`src/rtl/fifo_wr_arbiter.sv`:
```
// Round-robin write arbiter sharing one FIFO_LIFO write port among NREQ producers.
// States: IDLE | arbitrating, no grant ; BURST | port owned by gnt_idx. Optional ARB_COUNT_EN adds Words_cnt.
module fifo_wr_arbiter #(
  parameter int NREQ      = 4,
  parameter int SIZE      = 8,
  parameter int BURST_LEN = 4,
  parameter int GNT_W     = 2,
  parameter int CNT_W     = 3
) (
  input  logic                 Wr_clk,
  input  logic                 RST,
  input  logic [NREQ-1:0]      Req,
  input  logic [NREQ*SIZE-1:0] Data_in,
  input  logic                 Full_in,
  output logic [NREQ-1:0]      Ack,
  output logic [NREQ-1:0]      Gnt,
  output logic                 Busy,
  output logic                 Wr_En_out,
  output logic [SIZE-1:0]      Data_out
`ifdef ARB_COUNT_EN
  ,
  output logic [15:0]          Words_cnt
`endif
);

  typedef enum logic {IDLE, BURST} state_t;

  state_t            state, state_nxt;
  logic [GNT_W-1:0]  gnt_idx, last_idx, pick_idx;
  logic [CNT_W-1:0]  burst_cnt;
  logic [NREQ-1:0]   gnt_oh;
  logic              pick_found, req_gnt, accept, burst_last;

  // Search starts just after the last winner so it gets lowest priority.
  always_comb begin : arb_pick
    logic [GNT_W-1:0] cand;
    cand       = '0;
    pick_found = 1'b0;
    pick_idx   = '0;
    for (int k = 1; k <= NREQ; k++) begin
      cand = GNT_W'((int'(last_idx) + k) % NREQ);
      if (!pick_found && Req[cand]) begin
        pick_found = 1'b1;
        pick_idx   = cand;
      end
    end
  end

  always_comb begin
    gnt_oh   = '0;
    Data_out = '0;
    for (int i = 0; i < NREQ; i++) begin
      gnt_oh[i] = (gnt_idx == GNT_W'(i));
      if (gnt_idx == GNT_W'(i)) Data_out = Data_in[i*SIZE +: SIZE];
    end
  end

  assign req_gnt    = |(Req & gnt_oh);
  assign accept     = (state == BURST) && req_gnt && !Full_in && !RST;
  assign burst_last = (burst_cnt == CNT_W'(BURST_LEN - 1));

  always_comb begin
    state_nxt = state;
    Wr_En_out = accept;
    Ack       = accept ? gnt_oh : '0;
    Gnt       = (state == BURST) ? gnt_oh : '0;
    Busy      = (state == BURST);
    case (state)
      IDLE:  if (pick_found) state_nxt = BURST;
      BURST: begin
        if (accept && burst_last) state_nxt = IDLE;
        else if (!req_gnt)        state_nxt = IDLE;
      end
      default: state_nxt = IDLE;
    endcase
  end

  always_ff @(posedge Wr_clk) begin
    if (RST) begin
      state     <= IDLE;
      gnt_idx   <= '0;
      last_idx  <= GNT_W'(NREQ - 1);
      burst_cnt <= '0;
    end else begin
      state <= state_nxt;
      if (state == IDLE && pick_found) begin
        gnt_idx   <= pick_idx;
        last_idx  <= pick_idx;
        burst_cnt <= '0;
      end else if (accept) begin
        burst_cnt <= burst_cnt + 1'b1;
      end
    end
  end

`ifdef ARB_COUNT_EN
  always_ff @(posedge Wr_clk) begin
    if (RST)                                     Words_cnt <= '0;
    else if (Wr_En_out && Words_cnt != 16'hFFFF) Words_cnt <= Words_cnt + 16'd1;
  end
`endif

endmodule
```
`config.mk`:
```
export PLATFORM = asap7
export DESIGN_NAME = fifo_wr_arbiter
export DESIGN_NICKNAME = d
export VERILOG_FILES = /design/src/rtl/fifo_wr_arbiter.sv
export SDC_FILE = /design/constraint.sdc
export NUM_CORES = 1
export LEC_CHECK = 0
export ABC_AREA = 1
export BUFFER_PORTS_ARGS = -buffer_cell BUFx2_ASAP7_75t_R
export CORE_MARGIN = 3
export CORE_UTILIZATION = 45
export CORNER = BC
export DETAILED_ROUTE_END_ITERATION = 8
export PLACE_DENSITY = 0.78
export SYNTH_ARGS = -nofsm -noshare
export SYNTH_HDL_FRONTEND = slang
export SYNTH_SLANG_ARGS = --single-unit
```
`constraint.sdc`:
```
# times in ps, capacitances in fF
create_clock -name Wr_clk -period 270 [get_ports Wr_clk]
set_input_delay 54 -clock Wr_clk [delete_from_list [all_inputs] [get_ports Wr_clk]]
set_output_delay 54 -clock Wr_clk [all_outputs]
set_load 2 [all_outputs]
```
==> results.md, run 1 <==
- Layout overhead on the synthesized area: 38.0%
- Min-delay src: Full_in
- Hold Path Class: input pin to register
- Initial drt markers: 24
- Crit Path Class: register to output pin
- Crit share post-route: 0.957
- Hold_ws: 39.9 ps
- # setup viols final: 0
- Ant diodes: 0
- Drt pass-1 iters: 2
- Cells after DPL: 218
- Clock transition at the registers of the reported paths: around 11 ps
- DIE HEIGHT: about 12 µm
- MaxCap Viol Count: 0
- PortBufs: 56
- Yosys warning total: 1
- Status: completed
- Maximum buffer depth of the clock tree: 2
- Later-pin clock latency in the skew report: between 20 and 30 ps
- Number of vias per cell: 6.10
- Worst R2R Path Depth: 8
- Reg2Reg Setup Slack: 62 ps
- Relative slew margins: 0.787
- DR WL M4: 92 µm
- Post-synthesis compound-gate area fraction: 0.362
- Least-Margin Pin Slew: around 68 ps
- GRT overflow: 0
- Critical path startpoint category: register
- Most common library cell in the layout ignoring fill and taps: BUFx2
- Final min period: roughly 260 ps
- M2 WL: 189 µm
- Arrival time worst endpoint: 204 ps
- Aggregate global-route resource usage: 0.0399
- CTS tree: done
- Core Rows: 20
- Peak supply drop: 13.4 mV
- Adder-Cell Fraction of Synth Area: 0
- First-pass GRT wire length: 694 µm
- CP startpoint: gnt_idx[1]
- Initial Utilization: 0.480
- Cell area after synthesis: 14.7 µm²
- Post-Route WL: between 400 and 500 µm
- Netlist cell types: 28
- DR WL M3: 164 µm
- R2r startpoint: last_idx[0]
- Gpl congestion: 0.467
- Crit Path Max Fanout: 9
- Drt wl/cell: around 2.1 µm
- Setup TNS Final: 0 ps
- Pre-CTS WS: between 10 and 15 ps
- Vias: between 1,000 and 1,500
- RSZ-0062 raised after global routing: false
- Largest stage delay, worst path: between 60 and 70 ps
- Largest family of logic cells by synthesized area: compound AO/OA/AOI/OAI gates
- Post-synthesis simple-gate area fraction: 0.342
- Clock skew: 1.16 ps
- Worst setup EP type: output pin
- Highest clock rate: 3870 MHz
- Largest net degree at the start of global routing: 12
- CTS Buf Count: 3
- Post-layout util: 0.663
- Final hold vios: 0
- CP max-delay cell: DFFHQNx2
- Detailed Place HPWL: 416 µm
- Fin cells: ~230
- Xor and xnor fraction of the mapped netlist area: 0.0555
- Crit path capture: Ack[0]
- I/O pin cnt: 57
- CP required: 216 ps
- Slew Limit Fails: 0
- Antenna viol nets, final: 0
- Sequential share of the synthesized area: 0.159
- Synthesized Nets: approximately 160
- Most frequent cells in the layout: BUFx2 (59), NAND2x1 (17)
- Core area: between 30 and 40 µm²
- Clk root buf: BUFx2
- R2R Path End: gnt_idx[1]
- Average size of a mapped cell: roughly 0.12 µm²
- CTS Hold Bufs: 0
- # fillers: ~160
- Worst setup margin: between 10 and 15 ps
- Pleak: between 0.01 and 0.015 µW
- PD cells: around 30,000 nW/µm²
- CTS sink count: 8
- Crit path top cell by count: NOR2x2
- Die W: ~12 µm
- # DRC: 0
- Crit-path cells: INVx8, NOR2x2, AO22x2, OAI21x1, NOR2x2, AND2x2, BUFx2
- Cells after synthesis: between 100 and 150
- Share of cells above drive strength 1: 0.562
- Die ar.: ~140 µm²
- H-tree levels: 1
- Vias in the first global route: around 1,300
- # nets final: ~230
- FF+latch count, synth: 8
-- report_power, final --
part | internal (µW) | total (µW) | switching (µW)
registers | 73.0 | 109 | 36.0
logic | 225 | 482 | 258
clock network | 14.9 | 29.9 | 15.0
-- registers in the layout, summed over array words and instances (netlist names) --
name / flops
Busy: 1
burst_cnt: 3
gnt_idx: 2
last_idx: 2
-- critical path, delay by kind of cell, from the launching register on --
| family | cells | cell delay (ps) |
|---|---|---|
| buffers and inverters | 2 | 27 |
| AND/OR/NAND/NOR | 3 | 46 |
| flip-flops | 1 | 60 |
| AO/OA/AOI/OAI | 2 | 39 |
-- Yosys cell counts --
master	n	area share
NAND2x1	17	0.10
AOI21x1	9	0.071
INVx1	9	0.027
NOR2x1	9	0.054
OAI21x1	9	0.071
AO21x1	8	0.048
AO22x1	8	0.071
DFFHQNx1	8	0.16
AND2x2	7	0.042
OA22x2	6	0.059
NAND2x2	4	0.040
NOR2x2	4	0.040
AND3x1	3	0.018
OR2x2	3	0.018
XOR2x2	3	0.033
AND2x4	2	0.020
AO22x2	2	0.020
BUFx2	2	0.0099
BUFx6f	2	0.020
AO221x1	1	0.0099
AO221x2	1	0.011
INVx2	1	0.0040
INVx3	1	0.0050
INVx5	1	0.0069
INVx8	1	0.0099
NOR3x1	1	0.011
XNOR2x2	1	0.011
XOR2x1	1	0.012
-- layout make-up --
cell class | count | area, µm² | share of cell area
clock buffer | 3 | 0.219 | 0.0108
multi-input combinational | 99 | 11.2 | 0.550
inverter | 13 | 0.773 | 0.0381
timing repair buffer | 62 | 4.61 | 0.227
tap | 40 | 1.17 | 0.0575
sequential | 8 | 2.36 | 0.116
-- per-stage QoR --
| stage | cell area [µm²] | total power, µW |
|---|---|---|
| finish | 20.3 | 621 |
| CTS | 20.3 | 624 |
| global placement | 19.7 | 580 |
| global route | 20.3 | 644 |
| detailed placement | 19.7 | 586 |
| floorplan | 14.7 | 495 |
-- kinds of logic after synthesis --
logic type,Yosys count
DFF,8
and+or+nand+nor,50
buffers and inverters,17
AOI/OAI and AO/OA,44
xor gates and xnor gates,5
-- layer usage --
layer / vias up / track usage / part of all wire
M1: 543 / - / -
M2: 705 / 0.0905 / 0.40
M3: 99 / 0.0568 / 0.35
M4: 23 / 0.0358 / 0.19
M5: 2 / 0.0164 / 0.059
M6: 0 / 0 / 0
M7: - / 0 / 0
-- worst min path at each step --
stage | slack [ps] | cells after the start | to
2_1_floorplan | 47 | 3 | Busy
3_3_place_gp | 48 | 3 | Busy
3_5_place_dp | 48 | 3 | Busy
4_1_cts | 40 | 3 | Busy
5_1_grt | 40 | 2 | gnt_idx[0]
6_report | 40 | 3 | Busy
-- what timing repair did --
| item | 4_1_cts | 5_1_grt |
|---|---|---|
| gates resized for setup | 2 | 0 |
| endpoints found under the setup margin | 5 | 0 |
| setup buffers | 4 | 0 |
| hold endpoints to repair | 0 | 0 |
Note: power is estimated with default switching activity, not from simulation.
==> run 2: changes to the inputs <==
--- a/config.mk
+++ b/config.mk
@@ -5,13 +5,12 @@
 export SDC_FILE = /design/constraint.sdc
 export NUM_CORES = 1
 export LEC_CHECK = 0
-export ABC_AREA = 1
 export BUFFER_PORTS_ARGS = -buffer_cell BUFx2_ASAP7_75t_R
 export CORE_MARGIN = 3
 export CORE_UTILIZATION = 45
 export CORNER = BC
 export DETAILED_ROUTE_END_ITERATION = 8
-export PLACE_DENSITY = 0.78
+export PLACE_DENSITY = 0.81
 export SYNTH_ARGS = -nofsm -noshare
 export SYNTH_HDL_FRONTEND = slang
 export SYNTH_SLANG_ARGS = --single-unit
==> run 2 against run 1 <==
Against the previous run:
- worst hold slack worse by 1.6 ps
- critical path depth down 1
- cell area down 14%
- sequential power down 44%
- critical path type unchanged
- critical endpoint is now Ack[2]
==> results.md, run 2 <==
- Top cells by area, synth: DFFHQNx1 (19%), AO21x1 (14%), AND2x2 (12%)
- Worst path bufs/invs: 3
- # fillers: 149
- Final hold vios: 0
- Biggest regs: burst_cnt (3), gnt_idx (2), last_idx (2)
- Share of cells above drive strength 1: 0.618
- Cell taking the most area after synthesis: DFFHQNx1
- Relative slew margins: 0.713
- Antenna viol nets, final: 0
- Xor and xnor fraction of the mapped netlist area: 0.0130
- Top delay family on crit path: simple AND/OR/NAND/NOR gates
- First-pass GRT wire length: roughly 630 µm
- Post-synthesis simple-gate area fraction: 0.355
- Largest register FFs: 3
- Core area: roughly 25 µm²
- DR WL M3: around 150 µm
- Least-Margin Pin Slew: approximately 92 ps
- Initial drt markers: 32
- Aggregate global-route resource usage: 0.0400
- Finished Cell Area: ~17 µm²
- CP required: roughly 220 ps
- Area after DPL: 17.1 µm²
- Netlist cell types: 26
- Largest net degree at the start of global routing: 23
- Crit Path Max Fanout: 8
- GRT overflow: 0
- Post-Route WL: 428 µm
- Most common library cell in the layout ignoring fill and taps: BUFx2
- DR WL M4: roughly 62 µm
- Sequential share of the synthesized area: 0.190
- CTS Buf Count: 3
- Largest stage delay, worst path: 51 ps
- Average size of a mapped cell: 0.105 µm²
- Gpl congestion: between 0.4 and 0.5
- Hold Path Sink: gnt_idx[0]
- H-tree levels: 1
- CP max-delay cell: DFFHQNx2
- Reg2Reg Setup Slack: slightly above 60 ps
- R2r startpoint: gnt_idx[0]
- Initial Utilization: 0.488
- M2 WL: around 140 µm
- Worst setup margin: ~7.3 ps
- Most frequent cells in the layout: BUFx2 (59), AO21x1 (19), AND2x2 (17)
- Die W: 11.2 µm
- Slew Limit Fails: 0
- Min-delay src: RST
- Crit-path cells: INVx1, OA211x2, OR5x1, INVx3, AND3x1, BUFx2
- Hold_ws: roughly 38 ps
- Cell area after synthesis: 12.3 µm²
- Adder-Cell Fraction of Synth Area: 0
- Die ar.: between 100 and 150 µm²
- Most frequent cell after synthesis: AO21x1
- RSZ-0062 raised after global routing: false
- Core Rows: 18
- Most instantiated cells after synthesis: AO21x1 (19), AND2x2 (17), INVx1 (11), OR2x2 (11)
- Hold Path Class: input pin to register
- Clock transition at the registers of the reported paths: roughly 11 ps
- Post-synthesis compound-gate area fraction: 0.344
- Crit share post-route: 0.973
- I/O pin cnt: 57
- FF+latch count, synth: 8
- Synthesized Nets: between 150 and 200
- # nets final: about 210
- Worst Hold Path Cells: 2
- Layout overhead on the synthesized area: 41.1%
- Ant diodes: 0
- Worst setup EP type: output pin
- Cells after synthesis: about 120
- Critical path startpoint category: register
- Final min period: around 260 ps
- CTS tree: done
- Async set-reset flop share out of synthesis: 0
- Pleak: ~0.011 µW
- Drt wl/cell: approximately 2 µm
- Area share of the leading cell type in the synthesized netlist: 0.190
- Worst R2R Path Depth: 6
- Clock skew: ~1.3 ps
- Maximum buffer depth of the clock tree: 2
- PortBufs: 56
- Setup TNS Final: 0 ps
- Vias: between 1,000 and 1,500
- Postcts setup bufs: 0
- DIE HEIGHT: 11.2 µm
- Arrival time worst endpoint: 209 ps
- Highest clock rate: roughly 3800 MHz
- Later-pin clock latency in the skew report: about 27 ps
- Status: completed
- Largest family of logic cells by synthesized area: simple AND/OR/NAND/NOR gates
- Drt pass-1 iters: 4
- PD cells: 13,000 nW/µm²
- Detailed Place HPWL: approximately 380 µm
- Yosys warning total: 1
- Number of vias per cell: 5.89
- Top FF cell, synth: DFFHQNx1
- R2R Path End: burst_cnt[0]
- # setup viols final: 0
- Vias in the first global route: ~1,200
- Pre-CTS WS: between 20 and 25 ps
- CTS sink count: 8
- Biggest register: burst_cnt
- # DRC: 0
- MaxCap Viol Count: 0
- Total power: between 200 and 250 µW
- Clk root buf: BUFx2
- Crit Path Class: register to output pin
- Peak supply drop: about 5.6 mV
## run 2: cell count changes after synthesis, moves of 8 or more
cell     previous run  this run
AOI21x1             9         1
AND2x2              7        17
OR2x2               3        11
NOR2x1              9         1
AO21x1              8        19
NAND2x1            17         5
AO22x1              8         0
OA21x2              0         8
## run 2: metal layers
layer,global-route usage,vias to the layer above,part of all wire
M1,-,518,-
M2,0.0713,589,0.33
M3,0.0611,96,0.35
M4,0.0307,29,0.14
M5,0.0386,0,0.18
M6,0,0,0
M7,0,-,0
## run 2: kinds of logic after synthesis
logic type	count (synthesis)
AND/OR/NAND/NOR	49
XOR/XNOR	1
flip-flops	8
buffers and inverters	19
AO/OA/AOI/OAI	40
## run 2: repair_timing
item,CTS,global route
hold buffers,0,0
setup endpoints to repair,0,4
resized for setup,0,1
## run 2: worst reg2reg max path, delay by kind of cell (launching register included)
family	cells	stage delay, ps
buffers and inverters	2	34
and+or+nand+nor	2	61
DFF	1	51
AOI/OAI and AO/OA	1	31
xor gates and xnor gates	1	25
## run 2: power by group
| group | switching, µW | internal [µW] |
|---|---|---|
| clock network | 14.3 | 14.8 |
| registers | 8.22 | 52.9 |
| logic | 59.0 | 75.9 |
## run 2: final cells by class
| class | instances | area, µm² | share of cell area |
|---|---|---|---|
| clock buffers | 3 | 0.219 | 0.0126 |
| inverters | 12 | 0.554 | 0.0319 |
| multi-input cells | 90 | 8.76 | 0.505 |
| flip-flops and latches | 8 | 2.35 | 0.135 |
| well taps | 36 | 1.05 | 0.0605 |
| repair buffers | 60 | 4.43 | 0.255 |
## run 2: per-stage QoR
stage           util  instances
2_1_floorplan      -        117
3_3_place_gp   0.680        206
3_5_place_dp   0.680        206
4_1_cts        0.689        209
5_1_grt        0.689        209
6_report       0.689        209
## run 2: how the worst max path moves through the flow
stage / from / endpoint / slack [ps] / cells after the start
3_5_place_dp: Req[1] / Ack[1] / 22 / 7
6_report: gnt_idx[0] / Ack[2] / 7 / 6
2_1_floorplan: gnt_idx[0] / Ack[0] / 47 / 6
3_3_place_gp: Req[1] / Ack[3] / 24 / 7
5_1_grt: gnt_idx[0] / Ack[3] / 0.3 / 6
4_1_cts: gnt_idx[0] / Ack[1] / 2 / 6
